===== config.mk =====
export PLATFORM = ihp-sg13g2
export DESIGN_NAME = run_length_word_tracker
export DESIGN_NICKNAME = d
export VERILOG_FILES = /design/src/rtl/run_length_word_tracker.sv
export SDC_FILE = /design/constraint.sdc
export NUM_CORES = 1
export LEC_CHECK = 0
export BUFFER_PORTS_ARGS = -buffer_cell sg13g2_buf_2
export CAP_MARGIN = 20
export CORE_ASPECT_RATIO = 0.8
export CORE_MARGIN = 35
export CORE_UTILIZATION = 25
export DETAILED_ROUTE_END_ITERATION = 8
export PLACE_DENSITY = 0.49
export SYNTH_ARGS = -nofsm -noshare
export SYNTH_HDL_FRONTEND = slang
export SYNTH_SLANG_ARGS = --single-unit

===== constraint.sdc =====
create_clock -name clk -period 2.8 [get_ports clk]
set_clock_uncertainty 0.2 [all_clocks]
set_input_delay 0.56 -clock clk [delete_from_list [all_inputs] [get_ports clk]]
set_output_delay 0.56 -clock clk [all_outputs]
set_load 0.01 [all_outputs]

===== src/rtl/run_length_word_tracker.sv =====
// rtl/run_length_word_tracker.sv - masked consecutive-word run tracker with run record FIFO
module run_length_word_tracker #(
  parameter int                WORD_W     = 8,
  parameter int                CNT_W      = 10,
  parameter int                RUN_W      = 8,
  parameter logic [WORD_W-1:0] MATCH_MASK = {WORD_W{1'b1}},
  parameter int                DEPTH      = 4
) (
  input  logic              clk,
  input  logic              reset_n,
  input  logic              clear,
  input  logic              enable,
  input  logic [WORD_W-1:0] word,
  input  logic              flush,
  output logic [CNT_W-1:0]  num_same_cons_words,
  output logic [RUN_W-1:0]  run_len,
  output logic [RUN_W-1:0]  max_run_len,
  output logic [WORD_W-1:0] max_run_word,
  output logic              rec_valid,
  input  logic              rec_ready,
  output logic [WORD_W-1:0] rec_word,
  output logic [RUN_W-1:0]  rec_len,
  output logic              rec_overflow
);

  localparam int AW = $clog2(DEPTH);

  // Run tracking state
  logic              have_prev;
  logic [WORD_W-1:0] prev_word;
  logic [WORD_W-1:0] run_start_word;

  // Next-state values
  logic              have_prev_d;
  logic [WORD_W-1:0] prev_word_d;
  logic [WORD_W-1:0] run_start_word_d;
  logic [RUN_W-1:0]  run_len_d;
  logic [CNT_W-1:0]  num_same_d;
  logic [RUN_W-1:0]  max_run_len_d;
  logic [WORD_W-1:0] max_run_word_d;
  logic              match;
  logic              push;

  // FIFO state; pointers carry one extra wrap bit to tell full from empty
  logic [WORD_W-1:0] mem_word [DEPTH];
  logic [RUN_W-1:0]  mem_len  [DEPTH];
  logic [AW:0]       wr_ptr;
  logic [AW:0]       rd_ptr;
  logic              fifo_empty;
  logic              fifo_full;
  logic              pop;
  logic              push_ok;

  assign fifo_empty = (wr_ptr == rd_ptr);
  assign fifo_full  = (wr_ptr[AW] != rd_ptr[AW]) && (wr_ptr[AW-1:0] == rd_ptr[AW-1:0]);
  assign pop        = !fifo_empty && rec_ready;
  // A full FIFO still accepts a push when the head leaves in the same cycle
  assign push_ok    = push && (!fifo_full || pop);

  assign rec_valid = !fifo_empty;
  assign rec_word  = fifo_empty ? '0 : mem_word[rd_ptr[AW-1:0]];
  assign rec_len   = fifo_empty ? '0 : mem_len[rd_ptr[AW-1:0]];

  // Next run statistics: flush closes the run first so a same-cycle word never matches it
  always_comb begin
    have_prev_d      = have_prev;
    prev_word_d      = prev_word;
    run_start_word_d = run_start_word;
    run_len_d        = run_len;
    num_same_d       = num_same_cons_words;
    max_run_len_d    = max_run_len;
    max_run_word_d   = max_run_word;
    match            = 1'b0;
    push             = 1'b0;

    if (flush && (run_len != '0)) begin
      push        = 1'b1;
      run_len_d   = '0;
      have_prev_d = 1'b0;
    end

    if (enable) begin
      match = have_prev_d && (((word ^ prev_word) & MATCH_MASK) == '0);
      if (match) begin
        if (num_same_cons_words != '1) num_same_d = num_same_cons_words + 1'b1;
        if (run_len != '1) run_len_d = run_len + 1'b1;
      end else begin
        if (have_prev_d) push = 1'b1;
        run_start_word_d = word;
        run_len_d        = RUN_W'(1);
        have_prev_d      = 1'b1;
      end
      prev_word_d = word;
      // Strictly greater, so a tie leaves the older run as the maximum
      if (run_len_d > max_run_len) begin
        max_run_len_d  = run_len_d;
        max_run_word_d = run_start_word_d;
      end
    end
  end

  // Statistics registers; clear wins over everything else
  always_ff @(posedge clk or negedge reset_n) begin
    if (!reset_n) begin
      have_prev           <= 1'b0;
      prev_word           <= '0;
      run_start_word      <= '0;
      run_len             <= '0;
      num_same_cons_words <= '0;
      max_run_len         <= '0;
      max_run_word        <= '0;
    end else if (clear) begin
      have_prev           <= 1'b0;
      prev_word           <= '0;
      run_start_word      <= '0;
      run_len             <= '0;
      num_same_cons_words <= '0;
      max_run_len         <= '0;
      max_run_word        <= '0;
    end else begin
      have_prev           <= have_prev_d;
      prev_word           <= prev_word_d;
      run_start_word      <= run_start_word_d;
      run_len             <= run_len_d;
      num_same_cons_words <= num_same_d;
      max_run_len         <= max_run_len_d;
      max_run_word        <= max_run_word_d;
    end
  end

  // FIFO pointers and sticky overflow flag
  always_ff @(posedge clk or negedge reset_n) begin
    if (!reset_n) begin
      wr_ptr       <= '0;
      rd_ptr       <= '0;
      rec_overflow <= 1'b0;
    end else if (clear) begin
      wr_ptr       <= '0;
      rd_ptr       <= '0;
      rec_overflow <= 1'b0;
    end else begin
      if (pop) rd_ptr <= rd_ptr + 1'b1;
      if (push_ok) wr_ptr <= wr_ptr + 1'b1;
      if (push && !push_ok) rec_overflow <= 1'b1;
    end
  end

  // Record storage; contents are masked by the pointers so no reset is needed
  always_ff @(posedge clk) begin
    if (push_ok && !clear) begin
      mem_word[wr_ptr[AW-1:0]] <= run_start_word;
      mem_len[wr_ptr[AW-1:0]]  <= run_len;
    end
  end

endmodule

# == Word-level counts from Yosys, hierarchy flattened ==
# Memories as Yosys holds them, arrays and structs flattened.
# Cells that the tools add are included.
# op_classes
addsub,4
order_cmp,1
eq_ne,5
n_mux,39
bitwise,1
n_reduce_logical,23
# ops
op,count
$mux 8,19
$mux 10,4
$reduce_bool 2->1,7
$mux 1,12
$mux 3,4
$add 10x1->10 const B,1
$ne 10x10->1 const B,1
$add 8x1->8 const B,1
$gt 8x8->1,1
$logic_not 8->1,1
$ne 8x8->1 const B,1
$reduce_bool 8->1,1
$xor 8x8->8,1
$logic_and 1x1->1,7
$add 3x1->3 const B,2
$logic_not 1->1,4
$eq 3x3->1,1
$reduce_and 3->1,1
$eq 2x2->1,1
$reduce_and 2->1,1
$logic_or 1x1->1,1
$ne 1x1->1,1
# word_totals
ff_bits,58
ram_bits,64
output_inout_bits,52
wordCells,85
mem_count,2
# memory_table
name,depth,word_bits,rd,rd_clocked_by_memory_dff,wr,line,text
mem_len,4,8,1,0,1,46,logic [RUN_W-1:0] mem_len [DEPTH];
mem_word,4,8,1,0,1,45,logic [WORD_W-1:0] mem_word [DEPTH];

# == Longest topological paths before layout ==
# Gate-level depths: netlist of run 1.
# logic_depth
word_depth,11
ltp_mapped,12

# == Worst setup path after synthesis of run 1 ==
# No wires, ideal clock.
# synth_path
path_kind,input -> register
start,in word[2]
end,reg num_same_cons_words[6]
setup_ns,0.120
t_arrival_ns,1.942
slack_ns,0.537
cell_stages,10
path_buffers,2
path_cell_list,xnor2_1 nand4_1 nor4_2 and3_1 buf_2 and4_1 buf_2 nand4_1 xor2_1 nor2_2
# synth_via
elab_chain_len,5
# synth_rtl
element,line,text
from (decl),13,"input logic [WORD_W-1:0] word,"
$xor 8x8->8,83,match = have_prev_d && (((word ^ prev_word) & MATCH_MASK) == '0);
$logic_not 8->1,83,
$logic_and 1x1->1,83,
$reduce_bool 2->1 (no line),n/a,
$reduce_and 3->1 (no line),n/a,
to (signal assigned),125,num_same_cons_words <= num_same_d;
to (decl),15,"output logic [CNT_W-1:0] num_same_cons_words,"
# Every way passes these cells.
# A chain may end at the register's enable or synchronous reset.

# == Final worst setup path of run 1 ==
# layout_path
start,in word[1]
end,reg max_run_word[0]
# layout_via
elab_chain_len,8
# layout_rtl
element,line,text
$xor 8x8->8 (*),83,
$logic_not 8->1 (*),83,
$logic_and 1x1->1 (*),83,
$mux 8,84,if (match) begin
$mux 8,82,if (enable) begin
$gt 8x8->1,95,if (run_len_d > max_run_len) begin
$reduce_bool 2->1 (no line),n/a,
$reduce_and 2->1 (no line),n/a,
to (signal assigned),127,max_run_word <= max_run_word_d;
to (decl),18,"output logic [WORD_W-1:0] max_run_word,"
# Mark *: on every way between the ends. The rest lies on a longest branch, timed or not. The select of a mux whose other input is x is not followed.

==> results of run 1 <==
## worst max-delay path, delay by kind of cell
family	cells	cell delay, ps
AOI/OAI and AO/OA	3	370
xor gates and xnor gates	1	100
buffers and inverters	3	490
and+or+nand+nor	4	880
## layout by cell type, fill, tap and decap left out, drive strengths merged, types with 4 or more instances in the layout
cell type / n
dfrbpq: 122
buf: 177
xnor2: 18
nor2b: 4
xor2: 8
mux4: 16
o21ai: 45
nor4: 6
tiehi: 64
nand3: 29
nand4: 10
nand2: 49
or2: 4
a22oi: 4
nor2: 32
nor3: 4
mux2: 61
a21o: 4
a21oi: 50
and2: 28
inv: 22
## power breakdown
group          switching [mW]  internal, mW  total [mW]
clock                   0.698          1.70        2.40
sequential             0.0460          2.50        2.54
combinational           0.188         0.226       0.415
total                   0.933          4.42        5.36
## state kept, by name (all words and copies together) (netlist names)
name and flops:
mem_word 32, run_start_word 8, prev_word 8, max_run_len 8
mem_len 32, rd_ptr 3, have_prev 1, num_same_cons_words 10
run_len 8, rec_overflow 1, wr_ptr 3, max_run_word 8
## metrics by stage
stage | hold slack (ps) | total power [mW] | worst slack, ps | cell area, µm²
finish | 86.5 | 5.36 | 426 | 13800
global route | 111 | 5.52 | 224 | 13800
CTS | 92.8 | 5.40 | 414 | 13800
detailed placement | 84.5 | 2.99 | 59.3 | 12300
global placement | 76.0 | 2.99 | 138 | 12300
floorplan | 62.3 | 2.86 | 537 | 11700
## worst max path at each step
stage                    from                     end  slack, ps  depth (start not counted)
finish                word[1]         max_run_word[0]        430                         11
detailed placement    word[1]         max_run_word[6]         60                         11
CTS                 rd_ptr[1]             rec_word[3]        410                          5
global placement      word[1]         max_run_word[2]        140                         11
floorplan             word[2]  num_same_cons_words[6]        540                         10
global route          word[1]         max_run_word[0]        220                         11
## logic make-up (layout without fill, tap and decap cells)
logic type,Yosys count,after routing
and+or+nand+nor,180,180
DFF,122,122
other,1,64
AOI/OAI and AO/OA,105,105
muxes,77,77
xor gates and xnor gates,26,26
buffers and inverters,64,199
## cells in the mapped netlist
| library cell | n | share of area |
|---|---|---|
| sg13g2_a221oi_1 | 2 | 0.0026 |
| sg13g2_a22oi_1 | 4 | 0.0039 |
| sg13g2_nor4_1 | 1 | 0.00097 |
| sg13g2_mux2_1 | 61 | 0.098 |
| sg13g2_nor4_2 | 5 | 0.0097 |
| sg13g2_buf_8 | 1 | 0.0021 |
| sg13g2_inv_1 | 16 | 0.0077 |
| sg13g2_nand4_1 | 10 | 0.0097 |
| sg13g2_or4_1 | 1 | 0.0013 |
| sg13g2_xnor2_1 | 18 | 0.023 |
| sg13g2_xor2_1 | 8 | 0.010 |
| sg13g2_and3_1 | 2 | 0.0023 |
| sg13g2_mux4_1 | 16 | 0.054 |
| sg13g2_nor3_1 | 4 | 0.0032 |
| sg13g2_nor2b_1 | 4 | 0.0032 |
| sg13g2_or2_1 | 4 | 0.0032 |
| sg13g2_tiehi | 1 | 0.00065 |
| sg13g2_nor2_2 | 1 | 0.00097 |
| sg13g2_o21ai_1 | 45 | 0.036 |
| sg13g2_buf_16 | 1 | 0.0040 |
| sg13g2_a21o_1 | 4 | 0.0045 |
| sg13g2_and4_1 | 3 | 0.0039 |
| sg13g2_or3_1 | 2 | 0.0023 |
| sg13g2_nor2_1 | 31 | 0.020 |
| sg13g2_nand3b_1 | 3 | 0.0034 |
| sg13g2_buf_1 | 30 | 0.019 |
| sg13g2_buf_4 | 7 | 0.0090 |
| sg13g2_nand2b_1 | 3 | 0.0024 |
| sg13g2_buf_2 | 9 | 0.0073 |
| sg13g2_a21oi_1 | 49 | 0.040 |
| sg13g2_a21oi_2 | 1 | 0.0013 |
| sg13g2_nand3_1 | 29 | 0.023 |
| sg13g2_nand2_1 | 49 | 0.032 |
| sg13g2_and2_1 | 28 | 0.023 |
| sg13g2_dfrbpq_1 | 122 | 0.53 |
## routing by layer
layer	routed length, µm	up-vias
Metal4	88	0
Metal3	12500	27
Metal1	-	2459
Metal2	11900	2112
Metal5	0	-
## final cells by class
cell class,count,share of cell area
Sequential cell,122,0.432
Inverter,16,0.00630
Multi-Input combinational cell,388,0.340
Clock buffer,49,0.109
Timing Repair Buffer,128,0.0764
Tie cell,64,0.0336
Clock inverter,6,0.00236
==> impl_metrics.yaml, run 1 <==
synth:
  syn_avg_cell_area_um2: 19.6
  yosys_warns: 1
  synth.mux.area_fraction: 0.153
  synth.distinct_cells: 35
  synth-compound-area-share: 0.0881
  syn_inst: 575
  synth_comb_area_leader: "multiplexers"
  synth_seq_cells: 122
  synthXorXnorAreaFrac: 0.0336
  synth.yosys.seq_area_share: 0.531
  post_synth_and_or_nand_nor_area_fraction: 0.144
  synth.cell_area_um2: 11200
die:
  floorplan.die.width_um: 307
  initial_core_util: 0.257
  fp.dieH_um: 260
  ioPinCount: 66
  dieArea_um2: 79800
  placement_rows: 49
  design.core.area_um2: 43800
  well_tap_count: 0
clocking:
  cts_made_buffers: 49
  cts_resized: 0
  clkLatencyLatePin_ps: 360
  cts_setup_buffers: 0
  clk_path_buf_depth: 3
  cts_tree: "done"
  cts-hold-fix-buffers: 0
  cts_max_level: 5
  cts_root_buf: "sg13g2_buf_8"
  clock_pin_slew_of_the_registers_on_the_worst_case_setup_and_hold_paths_ps: 30
  tritoncts_num_sinks: 122
worst_setup_path:
  cp-start-kind: "input port"
  path_cells: "buf_2 > xnor2_1 > nand4_1 > nor4_2 > buf_1 > a21oi_1 > nor4_2 > a221oi_1 > nand3b_1 > buf_1 > o21ai_1"
  crit-reg2reg-launch: "run_len[2]"
  worstReg2RegEnd: "max_run_word[0]"
  worst-path-max-fanout: 8
  cp_data_required_time_ps: 2830
  critical-path-max-stage-delay_ps: 270
  critical-path-slowest-cell: "sg13g2_nand4_1"
  critical_path_arrival_ps: 2410
  ff2ff_setup_slack_ps: 470
  worst-setup-path-type: "input port to register"
  critPathCaptureType: "register"
  rr_worst_depth: 10
final_layout:
  nets: 783
  sequential_cell_area_um2: 5980
  post_layout_nonfiller_instances: 773
  antenna_cells_inserted: 0
  syn_to_final_growth_pct: 22.9
  multi_input_area_um2: 4700
  n_fill_cell: 2900
  utilization: 0.315
  drive_gt1_frac: 0.163
sta:
  rsz0062_at_grt: "false"
  hold_violations: 0
  finalCritPeriodShare: 0.848
  fmax_mhz: 421
  setup_tns_ps: 0
  max_slew.worst_pin.slew_ps: 359
  min_period_ps: 2370
  maxSlewViolCount: 0
  finalSetupViolations: 0
  slew_headroom: 0.857
  fanout_violations: 1
global_route:
  use_metal3: 0.0764
  grt_util_metal4: 0
  global_route.usage.metal2: 0.0865
  first_pass_grt_wire_length_um: 37300
  grt_busiest_layer: "Metal2"
  antenna_found_initial: 0
  grt_pass1_vias: 5197
  gr-total-overflow: 0
  largest_net_degree_at_the_start_of_global_routing: 17
  groute.usage.overall: 0.0406
routing:
  drtAntennaViolNets: 0
  post_detailed_routing_wire_length_um: 24400
  initialDrtViolationCount: 123
  detailroute.via_count: 4598
  drt_first_pass_iters: 4
  wl_per_cell_um: 31.6
  detail_route.vias_per_cell: 5.95
  post-route-drc-count: 0
pwr:
  max-vdd-ir-drop_mv: 4.02
  leakage_power_summed_over_all_cells_nw: 1950
  power.density_nw_per_um2: 387
outcome:
  violations: "fanout limit"
  outcome: "complete, but fails checks"
min_path:
  worstHoldPathCells: 2
  worstHoldPathType: "register to register"
  hold_path_end: "mem_len[0][6]"
  worst_hold_startpoint: "mem_len[0][6]"
placement:
  place_inst: 718
  gp_congestion: 0.500
  portBuffers: 65
  detailed_place_hpwl_um: 18600
job:
  maxCapViolCount: 0
Power figures use the tool's default switching activity.
==> run 2: changes to the inputs <==
--- a/config.mk
+++ b/config.mk
@@ -5,6 +5,7 @@
 export SDC_FILE = /design/constraint.sdc
 export NUM_CORES = 1
 export LEC_CHECK = 0
+export ABC_AREA = 1
 export BUFFER_PORTS_ARGS = -buffer_cell sg13g2_buf_2
 export CAP_MARGIN = 20
 export CORE_ASPECT_RATIO = 0.8
==> constraint.sdc (replaced) <==
create_clock -name clk -period 2.2 [get_ports clk]
set_clock_uncertainty 0.2 [all_clocks]
set_input_delay 0.44 -clock clk [delete_from_list [all_inputs] [get_ports clk]]
set_output_delay 0.44 -clock clk [all_outputs]
set_load 0.01 [all_outputs]
==> impl_metrics.yaml, run 2 <==
pwr:
  power.internal_mw: 5.51
  leakage_power_summed_over_all_cells_nw: 1850
  design_power_total_mw: 6.68
  p_sw_mw: 1.17
  switching_share: 0.175
  power_frac_clock: 0.452
  power.density_nw_per_um2: 477
  share_comb_of_total_power: 0.064
  max-vdd-ir-drop_mv: 18.7
  power_frac_seq: 0.484
worst_setup_path:
  critical_path_arrival_ps: 2070
  rr_worst_depth: 17
  cp-start-kind: "register"
  worst-path-max-fanout: 8
  worst-setup-path-type: "register to register"
  critical-path-slowest-cell: "sg13g2_dfrbpq_1"
  path_cells: "nand2_2 > nor3_2 > nand3_1 > buf_1 > buf_1 > buf_1 > nand2_1 > nor2b_1 > o21ai_1 > nor2_1 > nor2_1 > nand2_2 > nand2_2 > nand2_2 > buf_2 > nand3_1 > nand2_2"
  critical-path-max-stage-delay_ps: 230
  ff2ff_setup_slack_ps: 180
  cp_data_required_time_ps: 2250
  critPathCaptureType: "register"
  crit-reg2reg-launch: "run_len[0]"
  most_frequent_cell_on_the_critical_path: "sg13g2_nand2_2"
  worstReg2RegEnd: "max_run_len[0]"
sta:
  maxSlewViolCount: 0
  finalSetupViolations: 0
  setup_ws_ps: 178
  fanout_violations: 1
  slew_headroom: 0.906
  finalCritPeriodShare: 0.919
  holdWs_ps: 28.6
  max_slew.worst_pin.slew_ps: 235
  fmax_mhz: 495
  min_period_ps: 2020
  hold_violations: 0
clocking:
  cts_root_buf: "sg13g2_buf_8"
  cts_max_level: 5
  cts-hold-fix-buffers: 0
  tritoncts_num_sinks: 122
  clkLatencyLatePin_ps: 360
  cts_made_buffers: 49
  cts_tree: "done"
  clock_pin_slew_of_the_registers_on_the_worst_case_setup_and_hold_paths_ps: 20
  clk_path_buf_depth: 3
global_route:
  antenna_found_initial: 0
  first_pass_grt_wire_length_um: 37000
  gr-total-overflow: 0
  grt_pass1_vias: 5528
  largest_net_degree_at_the_start_of_global_routing: 17
  groute.usage.overall: 0.0408
routing:
  initialDrtViolationCount: 204
  drtAntennaViolNets: 0
  route.metal3.wl_um: 12000
  post-route-drc-count: 0
  detailroute.via_count: 5076
  detail_route.vias_per_cell: 5.43
  drt_first_pass_iters: 4
  post_detailed_routing_wire_length_um: 24100
  routed-wl-metal4_um: 55
  routed_metal2_length_um: 12000
  wl_per_cell_um: 25.8
placement:
  placedInstanceArea_um2: 12400
  detailed_place_hpwl_um: 18700
  portBuffers: 65
  gp_congestion: 0.494
  pre_cts_slack_ps: -7.35
synth:
  post-synth-top-count-cell: "sg13g2_nand2_1"
  ys_top_cells_by_area: "sg13g2_dfrbpq_1, sg13g2_o21ai_1, sg13g2_nand2_1, sg13g2_a21oi_1, sg13g2_nor2_1"
  synth.yosys.seq_area_share: 0.543
  synth-main-ff-cell: "sg13g2_dfrbpq_1"
  synth.top_cells.by_count: "sg13g2_nand2_1, sg13g2_dfrbpq_1, sg13g2_o21ai_1"
  yosysTopAreaCellShare: 0.543
  syn_inst: 707
  synth_top_area_cell: "sg13g2_dfrbpq_1"
  yosys_warns: 1
  synth.cell_area_um2: 11000
  syn_avg_cell_area_um2: 15.6
  synth_seq_cells: 122
  synth.distinct_cells: 30
job:
  maxCapViolCount: 0
die:
  dieArea_um2: 78500
  initial_core_util: 0.259
  well_tap_count: 0
  placement_rows: 48
  ioPinCount: 66
  floorplan.die.width_um: 305
  design.core.area_um2: 42500
  fp.dieH_um: 258
final_layout:
  drive_gt1_frac: 0.193
  final_cell_area_um2: 14000
  antenna_cells_inserted: 0
  syn_to_final_growth_pct: 27.2
  nets: 944
  utilization: 0.330
  mostFrequentLayoutCell: "sg13g2_nand2_1"
  layout.cells.most_common_list: "sg13g2_nand2_1, sg13g2_dfrbpq_1, sg13g2_o21ai_1"
min_path:
  worst_hold_startpoint: "clear"
  worstHoldPathCells: 2
  worstHoldPathType: "input port to register"
  hold_path_end: "have_prev"
outcome:
  violations: "fanout limit"
  outcome: "complete, but fails checks"
==> run 2: cell types whose count changed after synthesis, moves of 7 or more <==
| cell | before | now |
|---|---|---|
| sg13g2_nand2_1 | 49 | 124 |
| sg13g2_o21ai_1 | 45 | 113 |
| sg13g2_inv_1 | 16 | 70 |
| sg13g2_mux2_1 | 61 | 17 |
| sg13g2_nand2_2 | 0 | 33 |
| sg13g2_and2_1 | 28 | 3 |
| sg13g2_nor2_1 | 31 | 54 |
| sg13g2_mux4_1 | 16 | 0 |
| sg13g2_nand4_1 | 10 | 0 |
| sg13g2_buf_2 | 9 | 1 |
| sg13g2_nor3_1 | 4 | 12 |
| sg13g2_xor2_1 | 8 | 1 |
==> run 2: how the worst max path moves through the flow <==
| stage | from | end | slack [ps] | cells past startpoint |
|---|---|---|---|---|
| final | run_len[0] | max_run_len[0] | 180 | 17 |
| after global routing | run_len[0] | max_run_word[2] | -1 | 18 |
| after CTS | rd_ptr[0] | rec_word[5] | 20 | 7 |
| after detailed placement | word[4] | max_run_len[0] | -7 | 18 |
| after global placement | word[6] | max_run_len[1] | 20 | 18 |
| after floorplan | word[6] | max_run_len[6] | 210 | 17 |
==> run 2: power groups by stage <==
stage	Combinational [mW]	Sequential [mW]	Clock [mW]
CTS	0.439	3.24	3.05
floorplan	0.265	3.24	0
global route	0.489	3.25	3.17
detailed placement	0.435	3.26	0
global placement	0.433	3.26	0
finish	0.429	3.24	3.02
==> run 2: worst max-delay path: cells and delay by family (launching register included) <==
| kind | cells | cell delay [ps] |
|---|---|---|
| AND/OR/NAND/NOR | 12 | 980 |
| buffers and inverters | 4 | 350 |
| flip-flops | 1 | 230 |
| AO/OA/AOI/OAI | 1 | 120 |
==> run 2: area by class of cell <==
| class | count | area, µm² |
|---|---|---|
| inverters | 74 | 414 |
| fillers | 2837 | 28500 |
| repair buffers | 148 | 1320 |
| clock inverters | 6 | 32.7 |
| multi-input cells | 471 | 4300 |
| tie cells | 64 | 464 |
| clock buffers | 49 | 1500 |
| flip-flops and latches | 122 | 5980 |
==> run 2: repair_timing <==
action / 4_1_cts / 5_1_grt
endpoints found under the setup margin: 13 / 28
setup buffers: 0 / 4
resized for setup: 2 / 4
==> run 2: logic make-up (layout without fill, tap and decap cells) <==
family,Yosys count,in the layout,share of synthesized area
simple gates,268,268,0.200
compound gates,173,173,0.145
flops,122,122,0.543
buf+inv,113,277,0.0665
mux,17,17,0.0280
xor+xnor,13,13,0.0171
other cells,1,64,0.000659
==> run 2: layer usage <==
layer,vias up,share of wire,global-route usage
Metal5,-,0,0
Metal1,2779,-,-
Metal2,2285,0.50,0.0874
Metal4,0,0.0023,0
Metal3,12,0.50,0.0767
==> run 2: stage by stage <==
step,setup TNS (ps),instances
floorplan,0,770
global placement,0,875
detailed placement,-9.58,875
CTS,0,930
global route,-1.06,934
finish,0,934
==> run 3: changes to the inputs <==
--- a/config.mk
+++ b/config.mk
@@ -12,7 +12,7 @@
 export CORE_MARGIN = 35
 export CORE_UTILIZATION = 25
 export DETAILED_ROUTE_END_ITERATION = 8
-export PLACE_DENSITY = 0.49
+export PLACE_DENSITY = 0.4
 export SYNTH_ARGS = -nofsm -noshare
 export SYNTH_HDL_FRONTEND = slang
 export SYNTH_SLANG_ARGS = --single-unit
==> impl_metrics.yaml, run 3 (synthesis gave the netlist of run 2 again) <==
outcome:
  outcome: "complete, but fails checks"
  violations: "fanout limit"
worst_setup_path:
  critical_path_arrival_ps: 1420
  cp_data_required_time_ps: 1560
  critPathCaptureType: "output port"
  worst-setup-path-type: "register to output port"
  cp-start-kind: "register"
  worst-path-max-fanout: 7
routing:
  post_detailed_routing_wire_length_um: 25100
  wl_per_cell_um: 26.6
  detail_route.vias_per_cell: 5.38
  drt_first_pass_iters: 4
  initialDrtViolationCount: 131
  post-route-drc-count: 0
  detailroute.via_count: 5074
  drtAntennaViolNets: 0
placement:
  detailed_place_hpwl_um: 19300
  pre_cts_slack_ps: -79.8
  gp_congestion: 0.491
  portBuffers: 65
clocking:
  clock_pin_slew_of_the_registers_on_the_worst_case_setup_and_hold_paths_ps: 20
  cts_made_buffers: 49
  clkLatencyLatePin_ps: 370
  cts-hold-fix-buffers: 0
  clk_path_buf_depth: 3
  tritoncts_num_sinks: 122
  cts_root_buf: "sg13g2_buf_8"
  cts_max_level: 5
  cts_tree: "done"
die:
  placement_rows: 48
  design.core.area_um2: 42500
  floorplan.die.width_um: 305
  fp.dieH_um: 258
  ioPinCount: 66
  well_tap_count: 0
  initial_core_util: 0.259
  dieArea_um2: 78500
global_route:
  largest_net_degree_at_the_start_of_global_routing: 17
  gr-total-overflow: 0
  grt_pass1_vias: 5528
  groute.usage.overall: 0.0425
  first_pass_grt_wire_length_um: 37900
  antenna_found_initial: 0
sta:
  fanout_violations: 1
  hold_violations: 0
  min_period_ps: 2060
  finalSetupViolations: 0
  setup_ws_ps: 137
  setup_tns_ps: 0
  finalCritPeriodShare: 0.938
  slew_headroom: 0.908
  max_slew.worst_pin.slew_ps: 232
  fmax_mhz: 485
  rsz0062_at_grt: "false"
  maxSlewViolCount: 0
final_layout:
  n_fill_cell: 2841
  mostFrequentLayoutCell: "sg13g2_nand2_1"
  drive_gt1_frac: 0.198
  layout.cells.most_common_list: "sg13g2_nand2_1, sg13g2_dfrbpq_1, sg13g2_o21ai_1"
  nets: 953
  syn_to_final_growth_pct: 28.1
  antenna_cells_inserted: 0
  utilization: 0.332
pwr:
  design_power_total_mw: 6.71
  leakage_power_summed_over_all_cells_nw: 1840
  power.density_nw_per_um2: 475
  max-vdd-ir-drop_mv: 4.45
job:
  maxCapViolCount: 0
min_path:
  worstHoldPathType: "register to register"
[run 3: changes by cell type in the layout (fill, tap and decap cells not counted), sizes merged]
cell	delta
buf	+9
[run 3: area by class of cell]
class	count	area, µm²	share of cell area
Tie cell	64	464	0.0329
Inverter	74	414	0.0293
Sequential cell	122	5980	0.424
Timing Repair Buffer	157	1420	0.101
Clock buffer	49	1500	0.107
Multi-Input combinational cell	471	4300	0.305
Clock inverter	6	32.7	0.00231
[run 3: path summary, 6_finish.rpt]
path | from | to | slack [ps] | cells after the start
setup / recovery | rd_ptr[0] | rec_word[4] | 140 | 6
hold / removal | mem_word[1][0] | mem_word[1][0] | 90 | 2
setup reg to reg | run_len[2] | max_run_word[1] | 220 | 18
hold reg to reg | mem_word[1][0] | mem_word[1][0] | 90 | 2
max in group asynchronous | reset_n | rec_overflow | 1160 | 3
min in group asynchronous | reset_n | prev_word[2] | 130 | 1
[run 3: worst max-delay path: stages (launching register included)]
cell	delay, ps
sg13g2_dfrbpq_1	260
sg13g2_buf_1	160
sg13g2_buf_1	190
sg13g2_mux2_1	200
sg13g2_a21oi_1	100
sg13g2_nor2_1	60
sg13g2_buf_2	90
[run 3: metrics by stage]
stage	area, µm²	instances	hold slack [ps]
2_1_floorplan	11500	770	67.6
3_3_place_gp	12500	881	78.8
3_5_place_dp	12500	881	78.4
4_1_cts	14000	936	89.2
5_1_grt	14100	943	96.3
6_report	14100	943	86.0
[run 3: metal layers]
layer	global-route usage	wire (µm)	vias up
Metal2	0.0917	12600	2252
Metal4	0	53	0
Metal1	-	-	2802
Metal3	0.0793	12400	20
Metal5	0	0	-
[run 3: report_power, final]
| group | internal, mW | switching [mW] |
|---|---|---|
| Sequential | 3.18 | 0.0491 |
| Clock | 2.16 | 0.875 |
| Combinational | 0.180 | 0.264 |
| Total | 5.52 | 1.19 |
[run 3: repair_timing]
| item | 4_1_cts | 5_1_grt |
|---|---|---|
| pin swaps | 0 | 3 |
| setup endpoints to repair | 10 | 25 |
| setup buffers | 0 | 7 |
| gates resized for setup | 2 | 7 |
